==> config.mk <==
export PLATFORM = ihp-sg13g2
export DESIGN_NAME = fpu_issue_ctrl_flat
export DESIGN_NICKNAME = d
export VERILOG_FILES = /design/src/rtl/fpu_issue_ctrl_if.sv /design/src/rtl/fpu_issue_ctrl.sv /design/src/flat_wrapper.sv
export SDC_FILE = /design/constraint.sdc
export NUM_CORES = 1
export LEC_CHECK = 0
export ABC_AREA = 1
export BUFFER_PORTS_ARGS = -buffer_cell sg13g2_buf_2
export CAP_MARGIN = 20
export CORE_MARGIN = 18
export CORE_UTILIZATION = 30
export DETAILED_ROUTE_END_ITERATION = 16
export PLACE_DENSITY = 0.54
export SLEW_MARGIN = 20
export SYNTH_ARGS = -nofsm -noshare
export SYNTH_HDL_FRONTEND = slang
export SYNTH_SLANG_ARGS = --single-unit
==> constraint.sdc <==
create_clock -name clk -period 1.15 [get_ports clk]
set_clock_uncertainty 0.15 [all_clocks]
set_input_delay 0.23 -clock clk [delete_from_list [all_inputs] [get_ports clk]]
set_output_delay 0.23 -clock clk [all_outputs]
set_load 0.02 [all_outputs]
==> src/rtl/fpu_issue_ctrl_if.sv <==
// ============================================================================
// Module      : fpu_issue_ctrl_if
// Description : Request, FPU-side and response signal bundle for fpu_issue_ctrl.
// Revision    : 1.0 - initial release
// ============================================================================
`default_nettype none

interface fpu_issue_ctrl_if #(
    parameter int TAG_W = 5
);
    logic             req_valid;
    logic             req_ready;
    logic [1:0]       req_op;
    logic             req_sel;
    logic [31:0]      req_rs1;
    logic [31:0]      req_rs2;
    logic [TAG_W-1:0] req_tag;
    logic             flush;
    logic [31:0]      fpu_rs1;
    logic [31:0]      fpu_rs2;
    logic [1:0]       fpu_control;
    logic             fpu_sel;
    logic [31:0]      fpu_result;
    logic             resp_valid;
    logic             resp_ready;
    logic [31:0]      resp_data;
    logic [TAG_W-1:0] resp_tag;
    logic             busy;

    // Pipeline / FPU / writeback side
    modport master (
        output req_valid, req_op, req_sel, req_rs1, req_rs2, req_tag, flush,
        output fpu_result, resp_ready,
        input  req_ready, fpu_rs1, fpu_rs2, fpu_control, fpu_sel,
        input  resp_valid, resp_data, resp_tag, busy
    );

    // Controller side
    modport slave (
        input  req_valid, req_op, req_sel, req_rs1, req_rs2, req_tag, flush,
        input  fpu_result, resp_ready,
        output req_ready, fpu_rs1, fpu_rs2, fpu_control, fpu_sel,
        output resp_valid, resp_data, resp_tag, busy
    );
endinterface

`default_nettype wire

==> src/rtl/fpu_issue_ctrl.sv <==
// ============================================================================
// Module      : fpu_issue_ctrl
// Description : Multi-cycle issue sequencer holding operands on a combinational
//               FPU for an op-dependent latency, then presenting the result.
// Revision    : 1.0 - initial release
// ============================================================================
`default_nettype none

module fpu_issue_ctrl #(
    parameter int TAG_W      = 5,
    parameter int ADDSUB_LAT = 2,
    parameter int MUL_LAT    = 3,
    parameter int DIV_LAT    = 8,
    parameter int SQRT_LAT   = 8
) (
    input  wire logic           clk,
    input  wire logic           rst,
    fpu_issue_ctrl_if.slave     bus
);

    localparam int c_max_lat =
        (ADDSUB_LAT >= MUL_LAT && ADDSUB_LAT >= DIV_LAT && ADDSUB_LAT >= SQRT_LAT) ? ADDSUB_LAT :
        (MUL_LAT >= DIV_LAT && MUL_LAT >= SQRT_LAT) ? MUL_LAT :
        (DIV_LAT >= SQRT_LAT) ? DIV_LAT : SQRT_LAT;
    localparam int c_cnt_w = (c_max_lat > 1) ? $clog2(c_max_lat) : 1;

    localparam logic [c_cnt_w-1:0] c_addsub_m1 = c_cnt_w'(ADDSUB_LAT - 1);
    localparam logic [c_cnt_w-1:0] c_mul_m1    = c_cnt_w'(MUL_LAT - 1);
    localparam logic [c_cnt_w-1:0] c_div_m1    = c_cnt_w'(DIV_LAT - 1);
    localparam logic [c_cnt_w-1:0] c_sqrt_m1   = c_cnt_w'(SQRT_LAT - 1);

    generate
        if (ADDSUB_LAT < 1 || MUL_LAT < 1 || DIV_LAT < 1 || SQRT_LAT < 1) begin : g_lat_check
            $error("fpu_issue_ctrl: every LAT parameter must be at least 1");
        end
    endgenerate

    typedef enum logic [1:0] {
        c_idle = 2'd0,
        c_exec = 2'd1,
        c_done = 2'd2
    } state_t;

    state_t             r_state;
    logic [c_cnt_w-1:0] r_cnt;
    logic [31:0]        r_fpu_rs1;
    logic [31:0]        r_fpu_rs2;
    logic [1:0]         r_fpu_control;
    logic               r_fpu_sel;
    logic [TAG_W-1:0]   r_tag;
    logic [31:0]        r_resp_data;
    logic [TAG_W-1:0]   r_resp_tag;
    logic               r_resp_valid;
    logic               r_busy;

    logic               w_req_ready;
    logic               w_accept;
    logic [c_cnt_w-1:0] w_lat_m1;

    // A new op may only enter while idle or in the very cycle the old result retires.
    assign w_req_ready = !bus.flush &&
                         ((r_state == c_idle) || ((r_state == c_done) && bus.resp_ready));
    assign w_accept    = bus.req_valid && w_req_ready;

    always_comb begin
        w_lat_m1 = c_addsub_m1;
        case (bus.req_op)
            2'b00:   w_lat_m1 = c_addsub_m1;
            2'b01:   w_lat_m1 = c_mul_m1;
            2'b10:   w_lat_m1 = c_div_m1;
            default: w_lat_m1 = c_sqrt_m1;
        endcase
    end

    always_ff @(posedge clk) begin
        if (rst) begin
            r_state       <= c_idle;
            r_cnt         <= '0;
            r_fpu_rs1     <= '0;
            r_fpu_rs2     <= '0;
            r_fpu_control <= '0;
            r_fpu_sel     <= 1'b0;
            r_tag         <= '0;
            r_resp_data   <= '0;
            r_resp_tag    <= '0;
            r_resp_valid  <= 1'b0;
            r_busy        <= 1'b0;
        end else if (bus.flush) begin
            r_state      <= c_idle;
            r_resp_valid <= 1'b0;
            r_busy       <= 1'b0;
        end else if (w_accept) begin
            // Covers both a fresh issue from idle and a back-to-back issue at retire.
            r_fpu_rs1     <= bus.req_rs1;
            r_fpu_rs2     <= bus.req_rs2;
            r_fpu_control <= bus.req_op;
            r_fpu_sel     <= bus.req_sel;
            r_tag         <= bus.req_tag;
            r_cnt         <= w_lat_m1;
            r_state       <= c_exec;
            r_resp_valid  <= 1'b0;
            r_busy        <= 1'b1;
        end else begin
            case (r_state)
                c_exec: begin
                    if (r_cnt == '0) begin
                        r_resp_data  <= bus.fpu_result;
                        r_resp_tag   <= r_tag;
                        r_state      <= c_done;
                        r_resp_valid <= 1'b1;
                    end else begin
                        r_cnt <= r_cnt - 1'b1;
                    end
                end
                c_done: begin
                    if (bus.resp_ready) begin
                        r_state      <= c_idle;
                        r_resp_valid <= 1'b0;
                        r_busy       <= 1'b0;
                    end
                end
                default: begin
                    r_state <= c_idle;
                end
            endcase
        end
    end

    assign bus.req_ready   = w_req_ready;
    assign bus.fpu_rs1     = r_fpu_rs1;
    assign bus.fpu_rs2     = r_fpu_rs2;
    assign bus.fpu_control = r_fpu_control;
    assign bus.fpu_sel     = r_fpu_sel;
    assign bus.resp_valid  = r_resp_valid;
    assign bus.resp_data   = r_resp_data;
    assign bus.resp_tag    = r_resp_tag;
    assign bus.busy        = r_busy;

endmodule

`default_nettype wire

==> src/flat_wrapper.sv <==
// flat-port wrapper written by rule: the top's interface ports become plain ports
module fpu_issue_ctrl_flat 
#(
    parameter int TAG_W      = 5,
    parameter int ADDSUB_LAT = 2,
    parameter int MUL_LAT    = 3,
    parameter int DIV_LAT    = 8,
    parameter int SQRT_LAT   = 8
)
  (clk, rst, bus_req_valid, bus_req_op, bus_req_sel, bus_req_rs1, bus_req_rs2, bus_req_tag, bus_flush, bus_fpu_result, bus_resp_ready, bus_req_ready, bus_fpu_rs1, bus_fpu_rs2, bus_fpu_control, bus_fpu_sel, bus_resp_valid, bus_resp_data, bus_resp_tag, bus_busy);
  fpu_issue_ctrl_if #(.TAG_W(TAG_W)) bus_i ();
  input  wire logic clk;
  input  wire logic rst;
  input wire logic [$bits(bus_i.req_valid)-1:0] bus_req_valid;
  input wire logic [$bits(bus_i.req_op)-1:0] bus_req_op;
  input wire logic [$bits(bus_i.req_sel)-1:0] bus_req_sel;
  input wire logic [$bits(bus_i.req_rs1)-1:0] bus_req_rs1;
  input wire logic [$bits(bus_i.req_rs2)-1:0] bus_req_rs2;
  input wire logic [$bits(bus_i.req_tag)-1:0] bus_req_tag;
  input wire logic [$bits(bus_i.flush)-1:0] bus_flush;
  input wire logic [$bits(bus_i.fpu_result)-1:0] bus_fpu_result;
  input wire logic [$bits(bus_i.resp_ready)-1:0] bus_resp_ready;
  output wire logic [$bits(bus_i.req_ready)-1:0] bus_req_ready;
  output wire logic [$bits(bus_i.fpu_rs1)-1:0] bus_fpu_rs1;
  output wire logic [$bits(bus_i.fpu_rs2)-1:0] bus_fpu_rs2;
  output wire logic [$bits(bus_i.fpu_control)-1:0] bus_fpu_control;
  output wire logic [$bits(bus_i.fpu_sel)-1:0] bus_fpu_sel;
  output wire logic [$bits(bus_i.resp_valid)-1:0] bus_resp_valid;
  output wire logic [$bits(bus_i.resp_data)-1:0] bus_resp_data;
  output wire logic [$bits(bus_i.resp_tag)-1:0] bus_resp_tag;
  output wire logic [$bits(bus_i.busy)-1:0] bus_busy;
  assign bus_i.req_valid = bus_req_valid;
  assign bus_i.req_op = bus_req_op;
  assign bus_i.req_sel = bus_req_sel;
  assign bus_i.req_rs1 = bus_req_rs1;
  assign bus_i.req_rs2 = bus_req_rs2;
  assign bus_i.req_tag = bus_req_tag;
  assign bus_i.flush = bus_flush;
  assign bus_i.fpu_result = bus_fpu_result;
  assign bus_i.resp_ready = bus_resp_ready;
  assign bus_req_ready = bus_i.req_ready;
  assign bus_fpu_rs1 = bus_i.fpu_rs1;
  assign bus_fpu_rs2 = bus_i.fpu_rs2;
  assign bus_fpu_control = bus_i.fpu_control;
  assign bus_fpu_sel = bus_i.fpu_sel;
  assign bus_resp_valid = bus_i.resp_valid;
  assign bus_resp_data = bus_i.resp_data;
  assign bus_resp_tag = bus_i.resp_tag;
  assign bus_busy = bus_i.busy;
  fpu_issue_ctrl #(.TAG_W(TAG_W), .ADDSUB_LAT(ADDSUB_LAT), .MUL_LAT(MUL_LAT), .DIV_LAT(DIV_LAT), .SQRT_LAT(SQRT_LAT)) u_core (.clk(clk), .rst(rst), .bus(bus_i));
endmodule
# Word-level counts from Yosys, hierarchy flattened
# Cells that the tools add are included.
[totals]
in_bits = 109
word_cells = 57
output_inout_bits = 107
ff_bits = 116
[classes]
reduce_logical = 21
add_sub_neg = 1
mux = 13
n_eq_ne = 8
n_bitwise = 2
[ops]
columns = ["op", "n"]
rows = [
  ["3-bit 2-to-1 mux", 3],
  ["2-bit AND reduction", 4],
  ["2-bit nonzero test", 4],
  ["3-bit one-hot mux with 2 select lines", 1],
  ["3-bit AND reduction", 2],
  ["1-bit 2-to-1 mux", 5],
  ["2-bit by 1-bit equality test with 1-bit output (second input constant)", 2],
  ["2-bit logical NOT", 2],
  ["2-bit 2-to-1 mux", 2],
  ["2-bit by 1-bit != test with 1-bit output (second input constant)", 2],
  ["2-bit one-hot mux with 2 select lines", 1],
  ["4-bit AND reduction", 1],
  ["1-bit logical AND", 3],
  ["3-bit logical NOT", 1],
  ["3-bit by 1-bit != test with 1-bit output (second input constant)", 1],
  ["3-bit by 2-bit != test with 1-bit output (second input constant)", 1],
  ["3-bit OR reduction", 1],
  ["3-bit by 1-bit subtractor with 3-bit output (second input constant)", 1],
  ["2-bit equality test (second input constant)", 1],
  ["2-bit != test (second input constant)", 1],
  ["1-bit NOT", 2],
  ["1-bit one-hot mux with 2 select lines", 1],
  ["2-bit OR reduction", 1],
  ["1-bit logical NOT", 1],
  ["1-bit logical OR", 1],
]

# Depth between registers and ports, before layout
# Gate-level depths: netlist (run 1).
[depth]
ltp_word = 7
mapped_depth = 10
ltp_nobuf = 9

# Worst setup path after synthesis (run 1)
# OpenSTA, ideal clock, no wires.
[synth_path]
path_kind = "in2reg"
from = "in bus_resp_ready"
to = "reg u_core.r_fpu_rs1[0], in the netlist u_core.bus.fpu_rs1[0]"
n_path_buf = 3
arrival_time_ns = 0.786
cell_stages = 8
required_time_ns = 0.877
slack_ns = 0.091
setup_ns = 0.123
path_cell_list = "inv_1 nand2_1 nand2_1 nor2b_2 buf_4 buf_8 buf_2 a21oi_1"
[synth_between]
elab_chain_cells = 5
[synth_rtl]
columns = ["item", "line", "rtl"]
rows = [
  ["from (decl)", "flat_wrapper.sv:22", "input wire logic [$bits(bus_i.resp_ready)-1:0] bus_resp_ready;"],
  ["1-bit logical AND", "fpu_issue_ctrl.sv:62", "((r_state == c_idle) || ((r_state == c_done) && bus.resp_ready));"],
  ["1-bit logical OR", "fpu_issue_ctrl.sv:62", ""],
  ["1-bit logical AND", "fpu_issue_ctrl.sv:61", "assign w_req_ready = !bus.flush &&"],
  ["1-bit logical AND", "fpu_issue_ctrl.sv:63", "assign w_accept = bus.req_valid && w_req_ready;"],
  ["2-bit AND reduction (no source line)", "n/a", ""],
  ["to (signal assigned)", "fpu_issue_ctrl.sv:94", "r_fpu_rs1 <= bus.req_rs1;"],
  ["to (decl)", "fpu_issue_ctrl.sv:46", "logic [31:0] r_fpu_rs1;"],
]
# No other way between the ends.
# A chain may end at the register's enable or synchronous reset.

# Final worst setup path (run 1)
[layout_path]
from = "reg u_core.r_state[0]"
to = "reg u_core.r_resp_data[2], in the netlist u_core.bus.resp_data[2]"
[layout_between]
elab_chain_cells = 7
elab_cells_between_ends = 9
cone_classes = "eq/ne: 2; bitwise: 1; reduce/logical: 6"
[layout_rtl]
columns = ["item", "line", "rtl"]
rows = [
  ["from (decl)", "fpu_issue_ctrl.sv:44", "state_t r_state;"],
  ["from (signal assigned)", "fpu_issue_ctrl.sv:77", "r_state <= c_idle;"],
  ["from (signal assigned)", "fpu_issue_ctrl.sv:89", "r_state <= c_idle;"],
  ["from (signal assigned)", "fpu_issue_ctrl.sv:109", "r_state <= c_done;"],
  ["2-bit equality test", "fpu_issue_ctrl.sv:62", ""],
  ["1-bit logical AND", "fpu_issue_ctrl.sv:62", ""],
  ["1-bit logical OR", "fpu_issue_ctrl.sv:62", ""],
  ["1-bit logical AND", "fpu_issue_ctrl.sv:61", ""],
  ["1-bit logical AND", "fpu_issue_ctrl.sv:63", ""],
  ["1-bit NOT (no source line)", "n/a", ""],
  ["4-bit AND reduction (no source line) *", "n/a", ""],
  ["to (signal assigned)", "fpu_issue_ctrl.sv:107", "r_resp_data <= bus.fpu_result;"],
  ["to (decl)", "fpu_issue_ctrl.sv:51", "logic [31:0] r_resp_data;"],
]
# Mark *: on every way between the ends. The rest lies on a longest branch, timed or not.

==> metrics, run 1 <==
fin. max-slew vios 0; R2R setup slack -0.07 ns; CTS clock-pin slew for the worst setup and hold paths 0.02 ns; Vias/cell 4.744; proportion of layout cells with a drive suffix above 1 31.73%; Antenna Cells 0; violations in the final reports max-fanout violations, negative setup slack; Tmin final 1.221 ns; hpwl dp 17520 µm; Num CTS Buffers 49; max-fanout violation count 1; htree depth 5; Power, Total 0.01270 W; largest net degree at the start of global routing 17; Fill cells 1583; CTS Sinks 116; Synth cell types 18; fmax 0.8187 GHz; CP required 1.24 ns; final RePlAce weighted congestion 0.5939; register bit total from synthesis 116; Syn Area/Cell 17.13 µm²; WL Metal2 12670 µm; via count 5128; Multi-input gate area 2355 µm²; top post-synthesis cells by area dfrbpq_1 63%, a21oi_1 12%, o21ai_1 11%; Setup Viol. Count Final 46; total track usage 7.362%; outcome finished, violations left; worst vdd ir 6.245 mV; row cnt 45; Worst setup SP type flip-flop; worst hold path class input port to flip-flop; sequential element share of the synthesized area 62.72%; Post-route DRC 0; Yosys top cell by area dfrbpq_1; leak pwr 981.6 nW; RSZ-0062 raised after global routing yes; Crit. Startpoint u_core.r_state[0]$_SDFFE_PP0P_; Hold Path Origin bus_req_op[1]; Max transition margin 93.12%; uppermost layer routed Metal4; worst r2r src u_core.r_state[0]$_SDFFE_PP0P_; CTS tree built; global-route wire length before repair 37000 µm; FF/Latch Area 5686 µm²; crit path kind flip-flop to flip-flop; Post-Place Cells 907; Yosys Warn Count 1; CTS Buffer Depth 3; Antenna Nets Post-Route 0; total wire length 24730 µm; vias in the first global route 5496; Die W 209.8 µm; Die H 209.8 µm; Cell Area, Synth 9061 µm²; die area 44010 µm²; synthesized instance count 529; CP arrival 1.31 ns; Metal4 WL 526 µm; Root Buffer buf_8; Nets 1180; Core Box Area 29470 µm²; Skew-Pair Late Insertion Delay 0.36 ns; initial core utilization 30.74%; final hold vios 0; top cell type's share of synthesized area 62.72%; Final Instance Count excl. Fillers 1081; gr ovfl total 0; Initial DRT Pass Iterations 4; Port-buffer cells 215; starting DRC count in detailed routing 213; Max Cap Viol 0; final period utilization 106.2%; min setup slack post-route -0.07144 ns; initial antenna violation count 0; CP max FO 8; CP endpoint kind flip-flop; IO Pins 216; Area Overhead vs Synth 80.32%; worst slew pin tran 0.1725 ns; pre-CTS setup slack -0.1173 ns; Power Density 777.6 nW/µm²; Tap Count 0; routed len/inst 22.88 µm; final design utilization 55.43%; total length of routed Metal3 wires 11530 µm
==> metrics by stage <==
stage	cell area [µm²]	setup TNS, ns	hold WS [ns]
after detailed placement	12430	-4.457	0.1294
after global routing	16340	-7.056	0.05041
final	16340	-1.055	0.04689
after CTS	15910	-0.5787	0.04027
after floorplan	9896	0	0.1327
after global placement	12430	-3.923	0.1255
==> final cells by class <==
| type | instances | area share (%) |
|---|---|---|
| Sequential cell | 116 | 34.80 |
| Timing Repair Buffer | 412 | 31.93 |
| Multi-Input combinational cell | 257 | 14.41 |
| Clock buffer | 49 | 9.206 |
| Tie cell | 116 | 5.153 |
| Inverter | 119 | 4.098 |
| Clock inverter | 12 | 0.3998 |
==> cell families (layout without fill, tap and decap cells) <==
family | Yosys count | count (layout) | synth area share (%)
DFF | 116 | 116 | 62.72
and+or+nand+nor | 31 | 31 | 2.964
other | 1 | 116 | 0.08010
xor gates and xnor gates | 2 | 2 | 0.3204
AOI/OAI and AO/OA | 224 | 224 | 22.43
buffers and inverters | 155 | 592 | 11.49
==> cell usage in the layout, fill, tap and decap left out, types with 5 or more instances in the layout <==
| master | n |
|---|---|
| buf_16 | 24 |
| nand3_1 | 7 |
| buf_2 | 231 |
| dlygate4sd3_1 | 104 |
| dfrbpq_1 | 114 |
| nand2_1 | 5 |
| nand2_2 | 5 |
| a21oi_1 | 113 |
| o21ai_1 | 109 |
| buf_4 | 5 |
| buf_1 | 32 |
| nor2_1 | 6 |
| tiehi | 116 |
| inv_1 | 127 |
| buf_8 | 65 |
==> where the power goes <==
group          switching [W]  internal (W)
combinational       0.000527      0.000632
clock                0.00161       0.00414
sequential         0.0000731       0.00572
==> worst paths after layout <==
| path | endpoint | cells past startpoint |
|---|---|---|
| min reg2reg | u_core.bus.resp_data[29]$_SDFFE_PP0P_ | 2 |
| max reg2reg | u_core.bus.resp_data[2]$_SDFFE_PP0P_ | 9 |
| min | u_core.bus.fpu_control[1]$_SDFFE_PP0P_ | 6 |
| max | u_core.bus.resp_data[2]$_SDFFE_PP0P_ | 9 |
==> registers in the layout (all words and copies together) (netlist names) <==
signal,count
u_core.bus.fpu_rs1,32
u_core.bus.fpu_rs2,32
u_core.bus.resp_data,32
u_core.bus.resp_tag,5
u_core.r_tag,5
u_core.r_cnt,3
u_core.bus.fpu_control,2
u_core.r_state,2
u_core.bus.busy,1
u_core.bus.fpu_sel,1
u_core.bus.resp_valid,1
==> cells in the mapped netlist, drive strengths merged <==
cell type  instances
nand2             10
xor2               1
dfrbpq           116
nor2               9
tiehi              1
nor2b              2
buf               36
a21oi            115
o21ai            109
nor3               3
xnor2              1
nand3              7
inv              119
==> routing by layer <==
layer   track usage, %  up-vias
Metal5               0        -
Metal4          0.1801        0
Metal3           12.63       91
Metal2           17.13     2259
Metal1               -     2778
==> timing repair <==
item / CTS / global route
setup endpoints to repair: 6 / 107
setup buffers: 9 / 2
endpoints found under the hold margin: 109 / 0
gates resized for setup: 26 / 42
hold buffers: 104 / 0
pin swaps: 8 / 9
cloned: 0 / 0
==> worst max-delay path, cell delays in order (launching register included) <==
cell and delay [ns]:
dfrbpq_2 0.20, buf_8 0.08, inv_4 0.02, nor2_2 0.05, nor2b_2 0.12, nand2_2 0.10, buf_8 0.12, buf_16 0.08
o21ai_1 0.12, a21oi_1 0.06
Note: power is estimated with default switching activity, not from simulation.
==> inputs of run 2 (changes only) <==
- CORE_ASPECT_RATIO: unset -> 1.75
==> metrics, run 2 (same netlist as run 1, synthesis figures left out) <==
violations in the final reports max-fanout violations, negative setup slack; Post-route DRC 0; fin. max-slew vios 0; Post-Place Cells 920; Top cell by count, worst path buf_8; CP max FO 8; final period utilization 106.4%; Die H 265.9 µm; Setup Viol. Count Final 24; Tmin final 1.224 ns; Hold Slack 0.07184 ns; total wire length 24340 µm; Metal4 WL 167 µm; via count 5055; Root Buffer buf_8; fmax 0.8172 GHz; most frequent cells in the layout 225 x buf_2, 127 x inv_1, 116 x tiehi; total track usage 7.294%; initial core utilization 30.49%; Max transition margin 93.25%; final RePlAce weighted congestion 0.5858; hpwl dp 17560 µm; min setup slack post-route -0.07371 ns; CTS Buffer Depth 3; Skew-Pair Late Insertion Delay 0.36 ns; starting DRC count in detailed routing 166; CTS clock-pin slew for the worst setup and hold paths 0.02 ns; Port-buffer cells 215; Antenna Cells 0; Final Instance Count excl. Fillers 1110; CP endpoint kind flip-flop; Nets 1209; largest net degree at the start of global routing 17; Area Overhead vs Synth 91.27%; WL Metal2 13030 µm; final design utilization 58.32%; crit path kind flip-flop to flip-flop; row cnt 60; Initial DRT Pass Iterations 4; kind of cell adding the most delay to the critical path buffers and inverters; max-fanout violation count 1; Worst setup SP type flip-flop; Core Box Area 29720 µm²; Fill cells 1544; worst hold path class input port to flip-flop; htree depth 5; Die W 167.4 µm; gr ovfl total 0; outcome finished, violations left; Vias/cell 4.554; proportion of layout cells with a drive suffix above 1 32.34%; Bufs and invs on worst path 3; crit-path cells buf_2 > nor2_2 > nor2b_2 > nand2_2 > buf_8 > buf_8 > o21ai_1 > a21oi_1; commonest non-fill, non-tap cell in the layout buf_2; Max Cap Viol 0; Crit-path slowest cell dfrbpq_2; CP arrival 1.31 ns; Power Density 743.7 nW/µm²; CTS tree built; Power, Total 0.01289 W; vias in the first global route 5311; total length of routed Metal3 wires 11140 µm; worst vdd ir 13.77 mV; routed len/inst 21.93 µm; Tap Count 0; die area 44510 µm²; leak pwr 959.3 nW; final hold vios 0; Num CTS Buffers 49; CP required 1.24 ns; IO Pins 216; RSZ-0062 raised after global routing yes; CP max stage delay 0.18 ns; Setup TNS -0.6676 ns; Antenna Nets Post-Route 0; global-route wire length before repair 36400 µm; CTS Sinks 116; initial antenna violation count 0; worst slew pin tran 0.1693 ns
-- run 2: cell types whose count changed in the layout (fill, tap and decap cells not counted), moves of 2 or more --
cell and change:
buf_16 +21, nand2_1 -2, a21oi_1 -2, buf_1 +17, buf_2 -6, buf_4 -3, nand2_2 +2, a21oi_2 +2
-- run 2: where the power goes --
| part | switching, W | total (W) | internal [W] |
|---|---|---|---|
| sequential | 0.0000705 | 0.00579 | 0.00572 |
| combinational | 0.000551 | 0.00132 | 0.000766 |
| clock | 0.00164 | 0.00578 | 0.00414 |
| total | 0.00226 | 0.0129 | 0.0106 |
-- run 2: layer usage --
layer / vias up / global-route usage (%) / part of all wire, %
Metal1: 2844 / - / -
Metal4: 0 / 0.07288 / 0.69
Metal2: 2174 / 18.09 / 54
Metal3: 37 / 11.79 / 46
Metal5: - / 0 / 0
-- run 2: final cells by class --
cell class | instances | area, µm² | share of cell area, %
Clock buffer | 49 | 1504 | 8.679
Clock inverter | 12 | 65.32 | 0.3769
Inverter | 119 | 665.9 | 3.842
Multi-Input combinational cell | 257 | 2373 | 13.69
Sequential cell | 116 | 5686 | 32.81
Tie cell | 116 | 841.9 | 4.858
Timing Repair Buffer | 441 | 6194 | 35.74
-- run 2: per-stage QoR --
step | area [µm²] | worst slack (ns)
after global routing | 17330 | -0.1454
after detailed placement | 12620 | -0.2917
after floorplan | 9896 | 0.09100
final | 17330 | -0.07371
after global placement | 12620 | -0.1396
after CTS | 16310 | -0.08434
-- run 2: final timing paths --
path / from / end / slack [ns] / cells past startpoint
min: bus_req_op[1] / u_core.bus.fpu_control[1]$_SDFFE_PP0P_ / 0.07 / 6
max: u_core.r_state[1]$_SDFFE_PP0P_ / u_core.bus.resp_data[0]$_SDFFE_PP0P_ / -0.07 / 8
max reg2reg: u_core.r_state[1]$_SDFFE_PP0P_ / u_core.bus.resp_data[0]$_SDFFE_PP0P_ / -0.07 / 8
min reg2reg: u_core.bus.resp_data[26]$_SDFFE_PP0P_ / u_core.bus.resp_data[26]$_SDFFE_PP0P_ / 0.13 / 2
-- run 2: worst reg2reg max path: cells and delay by family, from the launching register on --
kind | cells | stage delay, ns
AOI/OAI and AO/OA | 2 | 0.20
buffers and inverters | 3 | 0.30
DFF | 1 | 0.18
and+or+nand+nor | 3 | 0.28
-- run 2: repair_timing --
item                                   CTS  global route
resized for setup                       43            73
pin swaps                               11            18
setup buffers                            7            19
hold buffers                           104             0
setup endpoints to repair               87           110
endpoints found under the hold margin  107             0
==> inputs of run 3 (changes only) <==
- GPL_TIMING_DRIVEN: unset -> 0
==> metrics, run 3 (same netlist as run 1, synthesis figures left out) <==
Metal4 GRT Util 0%; DP Area 12110 µm²; leak pwr 956.7 nW; htree depth 5; Metal2 usage 21.54%; vias in the first global route 5581; Die W 167.4 µm; Post-route DRC 0; min setup slack post-route -0.09845 ns; Area Overhead vs Synth 90.29%; Core Box Area 29720 µm²; final hold vios 0; Clk network pwr share 45.0%; most frequent cells in the layout 224 x buf_2, 128 x inv_1, 116 x tiehi; Sw Share 18.05%; violations in the final reports max-fanout violations, negative setup slack; worst slew pin tran 0.2172 ns; CTS tree built; CP max stage delay 0.20 ns; Root Buffer buf_8; initial core utilization 30.49%; worst vdd ir 11.56 mV; kind of cell adding the most delay to the critical path buffers and inverters; Setup Viol. Count Final 91; CTS clock-pin slew for the worst setup and hold paths 0.02 ns; Power Density 749.3 nW/µm²; hpwl dp 19260 µm; Vias/cell 4.782; crit-path cells inv_2 > nor2_2 > nor2b_2 > nand2_2 > buf_8 > buf_16 > buf_16 > buf_16 > o21ai_1 > a21oi_1; Top cell by count, worst path buf_16; Crit-path slowest cell dfrbpq_2; max-fanout violation count 1; starting DRC count in detailed routing 252; post-route cell area 17240 µm²; final period utilization 108.6%; Seq pwr share 44.8%; proportion of layout cells with a drive suffix above 1 36.41%; row cnt 60; worst hold path class input port to flip-flop; total wire length 27430 µm; FF/Latch Area 5692 µm²; Power, Total 0.01292 W; fmax 0.8010 GHz; Multi-input gate area 2642 µm²; global-route wire length before repair 40910 µm; initial antenna violation count 0; Tmin final 1.248 ns; final RePlAce weighted congestion 0.5823; Hold Slack 0.1192 ns; Max Cap Viol 0; die area 44510 µm²; Nets 1192; pre-CTS setup slack -0.8741 ns; Int Pwr 0.01059 W; CP required 1.24 ns; CTS Sinks 116; Final Instance Count excl. Fillers 1093; CP endpoint kind flip-flop; Num CTS Buffers 49; via count 5227; Tap Count 0; R2R setup slack -0.1 ns; Antenna Nets Post-Route 0; Port-buffer cells 215; largest net degree at the start of global routing 17; Post-Place Cells 896; commonest non-fill, non-tap cell in the layout buf_2; RSZ-0062 raised after global routing yes; outcome finished, violations left; CTS Buffer Depth 3; Metal3 usage 12.93%; Antenna Cells 0; crit path kind flip-flop to flip-flop; IO Pins 216; routed len/inst 25.10 µm; Bufs and invs on worst path 5; CP max FO 8; Psw 0.002332 W; Fill cells 1569; fin. max-slew vios 0; total track usage 8.344%; gr ovfl total 0; Die H 265.9 µm; GR peak layer Metal2; Comb power frac 10.2%; Skew-Pair Late Insertion Delay 0.37 ns; Max transition margin 91.34%; Worst setup SP type flip-flop; CP arrival 1.34 ns; Initial DRT Pass Iterations 4
run 3: cell types whose count changed in the layout (fill, tap and decap cells not counted), sizes merged:
cell	change
dlygate4sd3	+3
dlygate4sd2	+1
buf	-21
run 3: final timing paths:
path | startpoint | end | cells after the start
worst max-delay path | u_core.r_state[0]$_SDFFE_PP0P_ | u_core.bus.resp_data[17]$_SDFFE_PP0P_ | 10
worst min-delay path | bus_flush | u_core.r_cnt[2]$_SDFFE_PP0P_ | 6
worst max register to register | u_core.r_state[0]$_SDFFE_PP0P_ | u_core.bus.resp_data[17]$_SDFFE_PP0P_ | 10
worst min register to register | u_core.bus.resp_data[26]$_SDFFE_PP0P_ | u_core.bus.resp_data[26]$_SDFFE_PP0P_ | 2
run 3: metal layers:
layer / share of wire (%) / wire length (µm) / up-vias
Metal5: 0 / 0 / -
Metal1: - / - / 2816
Metal2: 54 / 14750 / 2352
Metal4: 1.1 / 304 / 0
Metal3: 45 / 12380 / 59
run 3: layout make-up:
type / instances / area share, %
Multi-Input combinational cell: 257 / 15.32
Buffer: 33 / 4.325
Inverter: 119 / 3.788
Sequential cell: 116 / 33.01
Tie cell: 116 / 4.883
Clock inverter: 12 / 0.3788
Clock buffer: 49 / 8.724
Timing Repair Buffer: 391 / 29.57
run 3: worst min-delay path, cell delays in order:
cell     delay, ns
buf_2         0.07
inv_1         0.06
nand3_1       0.07
nand2_2       0.07
nand3_1       0.05
a21oi_1       0.06
run 3: repair_timing:
| item | in CTS | in global routing |
|---|---|---|
| pin swaps | 42 | 31 |
| hold buffers | 108 | 1 |
| setup endpoints to repair | 115 | 113 |
| endpoints found under the hold margin | 111 | 1 |
| setup buffers | 32 | 9 |
| resized for setup | 162 | 46 |
run 3: metrics by stage:
step           setup TNS [ns]  util (%)
2_1_floorplan               0         -
3_3_place_gp           -21.53     39.86
3_5_place_dp           -68.94     40.76
4_1_cts                -4.519     56.89
5_1_grt                -12.81     58.02
6_report               -3.894     58.02
run 3: power groups by stage:
stage	Sequential, W	Combinational [W]	Clock [W]
detailed placement	0.00583	0.000796	0
floorplan	0.00592	0.000296	0
CTS	0.00579	0.00124	0.00590
finish	0.00579	0.00132	0.00581
global placement	0.00583	0.000761	0
global route	0.00581	0.00142	0.00612
